[src/rtl/fir_step_sequencer.sv]
// Step sequencer for the systolic low-pass FIR: one LOAD/STEP/SETTLE/CAPTURE pass per
// accepted audio sample, plus zero-sample history flush, priming status and drop counting.
module fir_step_sequencer #(
  parameter int STEP_CYCLES   = 2,
  parameter int SETTLE_CYCLES = 1,
  parameter int NUM_TAPS      = 99,
  parameter int DROP_W        = 16
) (
  input  logic                clk,
  input  logic                rst_n,
  input  logic                new_sample,
  input  logic [15:0]         sample_in,
  input  logic                flush,
  input  logic                clear_drops,
  output logic [15:0]         filt_sample,
  output logic                filt_enable,
  input  logic [15:0]         filt_result,
  output logic [15:0]         out_sample,
  output logic                out_valid,
  output logic                primed,
  output logic                busy,
  output logic [DROP_W-1:0]   drop_count
);

  localparam int TMR_MAX = (STEP_CYCLES > SETTLE_CYCLES) ? STEP_CYCLES : SETTLE_CYCLES;
  localparam int TMR_W   = $clog2(TMR_MAX + 1);
  localparam int PRIME_W = $clog2(NUM_TAPS + 1);

  typedef enum logic [2:0] {
    IDLE,
    LOAD,
    STEP,
    SETTLE,
    CAPTURE
  } state_t;

  state_t             state;
  logic               flush_mode;
  logic               flush_pending;
  logic [15:0]        hold_sample;
  logic [TMR_W-1:0]   tmr;
  logic [PRIME_W-1:0] prime_cnt;
  logic [PRIME_W-1:0] flush_cnt;

  logic start_flush;
  logic accept;
  logic drop;

  assign start_flush = (state == IDLE) && (flush || flush_pending);
  assign accept      = (state == IDLE) && new_sample && !flush && !flush_pending;
  assign drop        = new_sample && !accept;
  assign busy        = (state != IDLE) || flush_pending;

  // NOTE: every register below is written with <= so all branches see pre-edge values;
  // mixing in blocking writes would make the result depend on statement order.
  always_ff @(posedge clk or negedge rst_n) begin
    if (!rst_n) begin
      state         <= IDLE;
      flush_mode    <= 1'b0;
      flush_pending <= 1'b0;
      hold_sample   <= '0;
      tmr           <= '0;
      prime_cnt     <= '0;
      flush_cnt     <= '0;
      filt_sample   <= '0;
      filt_enable   <= 1'b0;
      out_sample    <= '0;
      out_valid     <= 1'b0;
      primed        <= 1'b0;
      drop_count    <= '0;
    end else begin
      out_valid <= 1'b0;

      if (clear_drops)
        drop_count <= '0;
      else if (drop && (drop_count != '1))
        drop_count <= drop_count + 1'b1;

      // A flush arriving mid-sample waits for the sample to finish; flush mode ignores it.
      if (flush && (state != IDLE) && !flush_mode)
        flush_pending <= 1'b1;

      case (state)
        IDLE: begin
          if (start_flush) begin
            flush_mode    <= 1'b1;
            flush_pending <= 1'b0;
            flush_cnt     <= '0;
            prime_cnt     <= '0;
            primed        <= 1'b0;
            state         <= LOAD;
          end else if (accept) begin
            // sample_in is only guaranteed alongside the strobe, so hold it for LOAD.
            hold_sample <= sample_in;
            flush_mode  <= 1'b0;
            state       <= LOAD;
          end
        end

        LOAD: begin
          filt_sample <= flush_mode ? 16'h0000 : hold_sample;
          filt_enable <= 1'b1;
          tmr         <= '0;
          state       <= STEP;
        end

        STEP: begin
          if (tmr == TMR_W'(STEP_CYCLES - 1)) begin
            filt_enable <= 1'b0;
            tmr         <= '0;
            state       <= (SETTLE_CYCLES == 0) ? CAPTURE : SETTLE;
          end else begin
            tmr <= tmr + 1'b1;
          end
        end

        SETTLE: begin
          if (tmr == TMR_W'(SETTLE_CYCLES - 1))
            state <= CAPTURE;
          else
            tmr <= tmr + 1'b1;
        end

        CAPTURE: begin
          if (flush_mode) begin
            if (flush_cnt == PRIME_W'(NUM_TAPS - 1)) begin
              flush_mode <= 1'b0;
              state      <= IDLE;
            end else begin
              flush_cnt <= flush_cnt + 1'b1;
              state     <= LOAD;
            end
          end else begin
            out_sample <= filt_result;
            out_valid  <= 1'b1;
            if (prime_cnt != PRIME_W'(NUM_TAPS)) begin
              prime_cnt <= prime_cnt + 1'b1;
              if (prime_cnt == PRIME_W'(NUM_TAPS - 1))
                primed <= 1'b1;
            end
            state <= IDLE;
          end
        end

        default: state <= IDLE;
      endcase
    end
  end

endmodule
[config.mk]
export PLATFORM = ihp-sg13g2
export DESIGN_NAME = fir_step_sequencer
export DESIGN_NICKNAME = d
export VERILOG_FILES = /design/src/rtl/fir_step_sequencer.sv
export SDC_FILE = /design/constraint.sdc
export NUM_CORES = 1
export LEC_CHECK = 0
export BUFFER_PORTS_ARGS = -buffer_cell sg13g2_buf_2
export CAP_MARGIN = 20
export CORE_MARGIN = 20
export CORE_UTILIZATION = 59
export DETAILED_ROUTE_END_ITERATION = 10
export GPL_ROUTABILITY_DRIVEN = 0
export PLACE_DENSITY = 0.87
export SYNTH_ARGS = -nofsm -noshare
export SYNTH_HDL_FRONTEND = slang
export SYNTH_SLANG_ARGS = --single-unit
[constraint.sdc]
create_clock -name clk -period 2.23 [get_ports clk]
set_input_delay 0.446 -clock clk [delete_from_list [all_inputs] [get_ports clk]]
set_output_delay 0.446 -clock clk [all_outputs]
set_load 0.005 [all_outputs]
* Yosys cells after proc, flatten, opt, wreduce, memory -nomap -nowiden
Cells that the tools add are included.
** Cells by class
- $add $sub $neg :: 4
- Multipliers :: 0
- Div/mod/pow operators :: 0
- Order comparisons :: 0
- Equal/unequal tests :: 19
- Shifts and indexed selects :: 0
- Mux-type cells :: 37
- Bitwise gates (word level) :: 2
- Reduce and logical (&&, ||, !) cells :: 30
** Operators by type and width (count)
- 16-bit two-way mux :: 3
- 7-bit two-way mux :: 5
- 7-bit case mux with 2 select lines :: 2
- 2-bit != test (second input constant) :: 9
- 16-bit by 1-bit adder with 16-bit output (second input constant) :: 1
- 16-bit != test (second input constant) :: 1
- 1-bit two-way mux :: 15
- 3-bit two-way mux :: 5
- 3-bit case mux with 5 select lines :: 1
- 7-bit by 1-bit adder with 7-bit output (second input constant) :: 2
- 7-bit equality test (second input constant) :: 2
- 1-bit logical AND :: 8
- 2-bit AND reduction :: 4
- 4-bit AND reduction :: 2
- 7-bit != test (second input constant) :: 1
- 3-bit by 2-bit equality test with 1-bit output (second input constant) :: 2
- 1-bit case mux with 2 select lines :: 3
- 2-bit case mux with 3 select lines :: 1
- 3-bit AND reduction :: 2
- 2-bit nonzero test :: 3
- 3-bit nonzero test :: 2
- 5-bit AND reduction :: 1
- 1-bit logical NOT :: 4
- 2-bit two-way mux :: 2
- 9 further kinds :: 11
** Storage, ports and cells
- Bits in registers :: 88
- Latch bits :: 0
- Memory bits (writable) :: 0
- Bits in read-only memories :: 0
- Bits of input ports :: 37
- Output and inout port bits :: 52
- Word-level logic and storage cells :: 105
- Memories kept :: 0

* Depth between registers and ports, before layout
Gate-level depths: netlist (run 1).
- Depth after elaboration :: 9
- Depth in mapped cells :: 8
- Mapped depth without buffers :: 5

* Least setup slack after synthesis (run 1)
Ideal clock, no wire load.
- Path kind :: in2reg
- From :: in flush
- To :: reg drop_count[12]
- Library setup time :: 126 ps
- Arrival time :: 1076 ps
- Required time :: 2104 ps
- Path slack :: 1028 ps
- Cell stages on the path :: 6
- Path buffers :: 1
- Cell sequence :: or3_1 o21ai_1 buf_4 or4_1 o21ai_1 a21oi_1
** Between the ends
- Longest elaborated chain between the ends :: 7
** RTL lines
- start: declaration :: RTL line 13 : input logic flush,
- 1-bit logical NOT :: RTL line 50 : assign accept = (state == IDLE) && new_sample && !flush && !flush_pending;
- 1-bit logical AND (2 in series) :: RTL line 50
- 1-bit logical NOT :: RTL line 51 : assign drop = new_sample && !accept;
- 1-bit logical AND :: RTL line 51
- 1-bit logical AND :: RTL line 76 : else if (drop && (drop_count != '1))
- 2-bit nonzero test (no source line)
- end signal: assignment :: RTL line 77 : drop_count <= drop_count + 1'b1;
- end: declaration :: RTL line 22 : output logic [DROP_W-1:0] drop_count
No other way between the ends.
A chain may end at the register's enable or synchronous reset.

* Worst setup path after layout (run 1)
- From :: reg state[1]
- To :: out busy
** Between the ends
- Longest elaborated chain between the ends :: 2
** RTL lines
- start: declaration :: RTL line 37 : state_t state;
- start signal: assignment :: RTL line 111 : state <= (SETTLE_CYCLES == 0) ? CAPTURE : SETTLE;
- 3-bit nonzero test :: RTL line 52 : assign busy = (state != IDLE) || flush_pending;
- 1-bit logical OR :: RTL line 52
- end: declaration :: RTL line 21 : output logic busy,
No other way between the ends.

==> impl_metrics.csv, run 1 <==
group,metric,value,unit
global_routing,track_usage,7.73,%
power_and_ir_drop,ir_drop,6.01,mV
critical_path,max_stage_delay,0.25,ns
critical_path,r2r_cells,4,
global_routing,grt_use_metal4,0,%
sta,rsz0062_at_grt,"false",
global_routing,grt.busiest_layer,"Metal2",
yosys,synthCells,349,
run_status,status,"finished with violations",
sta,setup_viol,0,
critical_path,path_buf_inv,1,
clock_tree,root_buffer,"buf_4",
global_routing,grt_pass1_wl,20200,um
sta,tns,0,ns
min_path,holdCritStartpoint,"clear_drops",
finish,antenna_cells,0,
clock_tree,clockBufferDepth,2,
min_path,hold_class,"in -> reg",
sta,drv_fanout,1,
finish,layout_common_cells,"dfrbpq_1 (88), buf_2 (88), mux2_1 (50)",
run_status,violations,"max-fanout violations",
finish,multi_input_area,0.00271,sq mm
critical_path,start_kind,"register",
routing,via_per_inst,6.01,
yosys,syn_area_per_cell,21.0,sq um
finish,syn2layout_area_growth,17.0,%
die,die_h,151,um
critical_path,worst_ep_required_time,1.78,ns
run,maxCapViolations,0,
sta,finalCriticalPeriod,1.52,ns
finish,regArea,0.00431,sq mm
critical_path,cp_max_fo,8,
clock_tree,clkTransAtPathRegs,0.03,ns
routing,wl_metal2,7040,um
min_path,whs_path_depth,2,
sta,fmax,658,MHz
sta,period_share,68.1,%
global_routing,grt_overflow_total,0,
power_and_ir_drop,p_sw,1.09,mW
critical_path,r2r-end,"hold_sample[15]$_DFFE_PN0P_",
yosys,ys_ff_latch,88,
clock_tree,postCtsHoldBufs,0,
yosys,synth_flop_cell,"dfrbpq_1",
critical_path,reg2reg_from,"state[1]$_DFFE_PN0P_",
clock_tree,cts_setup_buffers,0,
die,die-width,151,um
routing,dr.pass1.iters,4,
yosys,synth.distinct_cells,34,
finish,fin_cells,481,
yosys,syn_area,0.00731,sq mm
clock_tree,cts_tree,"done",
sta,slew_headroom,83.1,%
die,io_pins,89,
routing,drt_iter0_drc,141,
clock_tree,clk-insertion-delay-late,0.34,ns
sta,worstMarginPinSlew,0.424,ns
clock_tree,cts_buffers,17,
critical_path,path_cells,"or2_1 > or3_1 > buf_2",
clock_tree,cts_resized,0,
die,core-area,0.0117,sq mm
global_routing,grt_max_degree,17,
critical_path,r2r_setup_slack,0.77,ns
placement,dp_cells,456,
finish,num-fill-cells,485,
routing,post_drt_wl_per_cell,26.4,um
global_routing,use_metal3,11.8,%
routing,wl_metal3,5510,um
die,initial_core_util,62.3,%
min_path,min_to,"drop_count[15]$_DFFE_PN0P_",
routing,totalWireLength,12700,um
routing,postRouteAntennaNets,0,
critical_path,crit_slowest_cell,"dfrbpq_1",
placement,dp_hpwl,10000,um
power_and_ir_drop,power_leakage,259,nW
routing,vias,2890,
finish,final_nets,512,
global_routing,antenna_found_initial,0,
die,num_rows,28,
finish,fin_util,72.9,%
critical_path,worstSetupPathType,"reg -> out",
clock_tree,cts_htree_levels,4,
die,tapCellCount,0,
critical_path,endpoint_kind,"primary output",
placement,portBuffers,88,
routing,drc,0,
routing,wl_metal4,173,um
die,dieArea,0.0229,sq mm
sta,clock_skew,0.00824,ns
yosys,synth_seq_area_share,58.9,%
sta,drv_slew,0,
power_and_ir_drop,comb_power_share,21.8,%
global_routing,use_metal2,20.2,%
critical_path,crit_family,"simple AND/OR/NAND/NOR gates",
power_and_ir_drop,power.share.switching,21.2,%
finish,drive_above_1_share,23.9,%
global_routing,grt_pass1_vias,3116,
power_and_ir_drop,power.share.clock,18.2,%
yosys,syn_nets,386,
power_and_ir_drop,intPower,4.06,mW
power_and_ir_drop,power.total,5.16,mW
yosys,yosysWarnings,1,
critical_path,arrival,1.07,ns
power_and_ir_drop,p_per_area,602,mW/mm^2
clock_tree,cts.sinks,88,
power_and_ir_drop,pwr-share-seq,60.0,%
sta,hold_viol,0,
## registers in the layout (all words and copies together), names as in the netlist
register	count
filt_enable	1
out_valid	1
drop_count	16
filt_sample	16
hold_sample	16
tmr	2
out_sample	16
flush_pending	1
state	3
flush_mode	1
prime_cnt	7
flush_cnt	7
primed	1
## cells in the mapped netlist, types with 5 or more instances
| library cell | n | area (sq um) |
|---|---|---|
| and2_1 | 8 | 72.6 |
| nand2_1 | 15 | 109 |
| nor4_1 | 5 | 54.4 |
| nand2b_1 | 6 | 54.4 |
| o21ai_1 | 18 | 163 |
| a21oi_1 | 19 | 172 |
| nor2_1 | 29 | 210 |
| inv_1 | 15 | 81.6 |
| mux2_1 | 50 | 907 |
| xnor2_1 | 7 | 102 |
| nand3_1 | 13 | 118 |
| nor3_1 | 8 | 72.6 |
| xor2_1 | 5 | 72.6 |
| dfrbpq_1 | 88 | 4310 |
| nor2b_1 | 19 | 172 |
## power by group through the flow
stage | Combinational (mW) | Clock (mW) | Sequential, mW
5_1_grt | 1.23 | 1.03 | 3.14
2_1_floorplan | 0.764 | 0 | 3.06
3_3_place_gp | 1.08 | 0 | 3.09
6_report | 1.12 | 0.937 | 3.09
4_1_cts | 1.14 | 0.954 | 3.10
3_5_place_dp | 1.12 | 0 | 3.11
## cells by family (layout without fill, tap and decap cells)
| group | Yosys count | count (layout) | synth area share [%] |
|---|---|---|---|
| AO/OA/AOI/OAI | 43 | 43 | 5.61 |
| XOR/XNOR | 12 | 12 | 2.38 |
| buffers and inverters | 27 | 159 | 4.04 |
| flip-flops | 88 | 88 | 58.9 |
| multiplexers | 50 | 50 | 12.4 |
| AND/OR/NAND/NOR | 129 | 129 | 16.6 |
## worst register-to-register path, stage delays in order, from the launching register on
cell and delay [ns]:
dfrbpq_1 0.25, nor2_1 0.23, nand3_1 0.43, buf_1 0.26, mux2_1 0.17
## worst max-delay path by stage
stage	startpoint	endpoint	slack (ns)	cells past startpoint
2_1_floorplan	flush	drop_count[12]$_DFFE_PN0P_	1.03	6
3_3_place_gp	flush	hold_sample[13]$_DFFE_PN0P_	0.68	5
3_5_place_dp	flush	hold_sample[0]$_DFFE_PN0P_	0.63	5
4_1_cts	state[1]$_DFFE_PN0P_	busy	0.71	3
5_1_grt	state[1]$_DFFE_PN0P_	busy	0.65	3
6_report	state[1]$_DFFE_PN0P_	busy	0.71	3
## layer usage
metal / vias up / part of all wire, %
Metal1: 1532 / -
Metal2: 1315 / 55
Metal3: 43 / 43
Metal4: 0 / 1.4
Metal5: - / 0
## cell type report
class,count,area share [%]
Sequential cell,88,50.4
Multi-Input combinational cell,234,31.6
Timing Repair Buffer,119,12.0
Clock buffer,17,4.58
Inverter,15,0.954
Clock inverter,8,0.509
## per-stage QoR
step / area (sq um) / hold WS, ns / worst slack, ns
2_1_floorplan: 7310 / 0.269 / 1.03
3_3_place_gp: 8120 / 0.274 / 0.679
3_5_place_dp: 8120 / 0.292 / 0.626
4_1_cts: 8560 / 0.232 / 0.706
5_1_grt: 8560 / 0.217 / 0.646
6_report: 8560 / 0.238 / 0.711
No activity file was read; power rests on OpenSTA's default activity.
==> run 2, diff against run 1 <==
--- a/config.mk
+++ b/config.mk
@@ -8,10 +8,10 @@
 export BUFFER_PORTS_ARGS = -buffer_cell sg13g2_buf_2
 export CAP_MARGIN = 20
 export CORE_MARGIN = 20
-export CORE_UTILIZATION = 59
+export CORE_UTILIZATION = 55
 export DETAILED_ROUTE_END_ITERATION = 10
 export GPL_ROUTABILITY_DRIVEN = 0
-export PLACE_DENSITY = 0.87
+export PLACE_DENSITY = 0.82
 export SYNTH_ARGS = -nofsm -noshare
 export SYNTH_HDL_FRONTEND = slang
 export SYNTH_SLANG_ARGS = --single-unit
==> constraint.sdc (replaced) <==
create_clock -name clk -period 1.45 [get_ports clk]
set_input_delay 0.29 -clock clk [delete_from_list [all_inputs] [get_ports clk]]
set_output_delay 0.29 -clock clk [all_outputs]
set_load 0.005 [all_outputs]
==> run 2 against run 1 <==
The run still ends with max-fanout violations unresolved. Non-clock buffer count rose by 8. First-iteration DRC count increased by 4.3%. Register-to-register slack worse by 0.60 ns. Global-route usage down 0.58 points. Largest power group unchanged.
==> impl_metrics.csv, run 2 (synthesis gave the netlist of run 1 again) <==
group,metric,value,unit
critical_path,max_stage_delay,0.23,ns
die,dieArea,0.0241,sq mm
power_and_ir_drop,p_per_area,917,mW/mm^2
sta,rsz0062_at_grt,"false",
die,die-width,155,um
run_status,violations,"max-fanout violations",
finish,antenna_cells,0,
power_and_ir_drop,power_leakage,300,nW
min_path,holdCritStartpoint,"sample_in[1]",
global_routing,grt_pass1_vias,3049,
critical_path,worst_ep_required_time,1.16,ns
finish,final_common_cell,"buf_2",
min_path,whs_path_depth,2,
placement,portBuffers,88,
critical_path,worstSetupPathType,"reg -> out",
die,io_pins,89,
finish,final_cell_area,0.00864,sq mm
critical_path,cp_max_fo,7,
clock_tree,postCtsHoldBufs,0,
critical_path,reg2reg_from,"state[0]$_DFFE_PN0P_",
routing,vias,2827,
clock_tree,clkTransAtPathRegs,0.03,ns
finish,drive_above_1_share,25.2,%
clock_tree,clockBufferDepth,2,
placement,placed_cell_area,0.00821,sq mm
global_routing,grt_max_degree,17,
clock_tree,cts_resized,0,
sta,clock_skew,0.00252,ns
clock_tree,cts_htree_levels,4,
die,core-area,0.0126,sq mm
critical_path,path_cells,"or2_1 > or3_1 > buf_2",
sta,drv_fanout,1,
routing,drt_iter0_drc,147,
global_routing,grt_overflow_total,0,
routing,via_per_inst,5.78,
run,maxCapViolations,0,
sta,fmax,775,MHz
routing,totalWireLength,12500,um
routing,postRouteAntennaNets,0,
min_path,min_to,"hold_sample[1]$_DFFE_PN0P_",
clock_tree,root_buffer,"buf_4",
run_status,status,"finished with violations",
clock_tree,cts_setup_buffers,0,
global_routing,antenna_found_initial,0,
die,tapCellCount,0,
sta,slew_headroom,90.0,%
finish,syn2layout_area_growth,18.2,%
clock_tree,clk-insertion-delay-late,0.33,ns
routing,post_drt_wl_per_cell,25.6,um
critical_path,r2r_cells,7,
critical_path,arrival,1.00,ns
clock_tree,cts_tree,"done",
routing,drc,0,
critical_path,r2r_setup_slack,0.17,ns
sta,finalCriticalPeriod,1.29,ns
finish,layout_common_cells,"buf_2 (94), dfrbpq_1 (88), mux2_1 (50)",
sta,hold_viol,0,
die,num_rows,29,
critical_path,r2r-end,"drop_count[6]$_DFFE_PN0P_",
critical_path,start_kind,"register",
routing,wl_metal2,6850,um
routing,wl_metal4,106,um
finish,final_nets,520,
clock_tree,cts.sinks,88,
finish,fin_util,68.7,%
die,initial_core_util,58.2,%
sta,tns,0,ns
routing,dr.pass1.iters,4,
sta,drv_slew,0,
die,die_h,155,um
critical_path,endpoint_kind,"primary output",
critical_path,crit_slowest_cell,"dfrbpq_1",
min_path,hold_class,"in -> reg",
placement,dp_hpwl,9840,um
sta,setup_viol,0,
routing,wl_metal3,5550,um
global_routing,track_usage,7.15,%
global_routing,grt_pass1_wl,19500,um
clock_tree,cts_buffers,17,
sta,worstMarginPinSlew,0.251,ns
sta,period_share,89.0,%
power_and_ir_drop,ir_drop,12.7,mV
## run 2: routing by layer
layer | up-vias | GRT usage [%] | share of wire [%]
Metal3 | 30 | 11.0 | 44
Metal4 | 0 | 0 | 0.85
Metal2 | 1246 | 18.5 | 55
Metal5 | - | 0 | 0
Metal1 | 1551 | - | -
## run 2: through the flow
stage	setup WS, ns	hold WS [ns]	cells	power (mW)
after floorplan	0.354	0.269	349	5.88
after global placement	0.183	0.275	464	6.46
after detailed placement	0.156	0.282	464	6.54
after CTS	0.150	0.134	489	7.99
after global routing	0.0188	0.116	489	8.27
final	0.160	0.146	489	7.93
## run 2: critical path: cells and delay by family, from the launching register on
kind	cells	cell delay (ns)
flops	1	0.23
buf+inv	1	0.09
simple gates	2	0.35
## run 2: worst max-delay path by stage
stage,start,endpoint,slack (ns)
final,state[0]$_DFFE_PN0P_,busy,0.16
after global routing,state[0]$_DFFE_PN0P_,drop_count[6]$_DFFE_PN0P_,0.02
after CTS,state[0]$_DFFE_PN0P_,busy,0.15
after detailed placement,flush,drop_count[6]$_DFFE_PN0P_,0.16
after global placement,flush,drop_count[6]$_DFFE_PN0P_,0.18
after floorplan,drop_count[0]$_DFFE_PN0P_,drop_count[12]$_DFFE_PN0P_,0.35
## run 2: layout make-up
cell class | count | area (sq um)
clock buffer | 17 | 392
multi-input combinational | 234 | 2710
sequential | 88 | 4310
clock inverter | 8 | 43.5
fill | 577 | 3930
timing repair buffer | 127 | 1110
inverter | 15 | 81.6
## run 2: report_power, final
part / total [mW] / switching (mW) / internal, mW
registers: 4.75 / 0.316 / 4.43
logic: 1.74 / 0.751 / 0.988
clock network: 1.44 / 0.593 / 0.848
total: 7.93 / 1.66 / 6.27
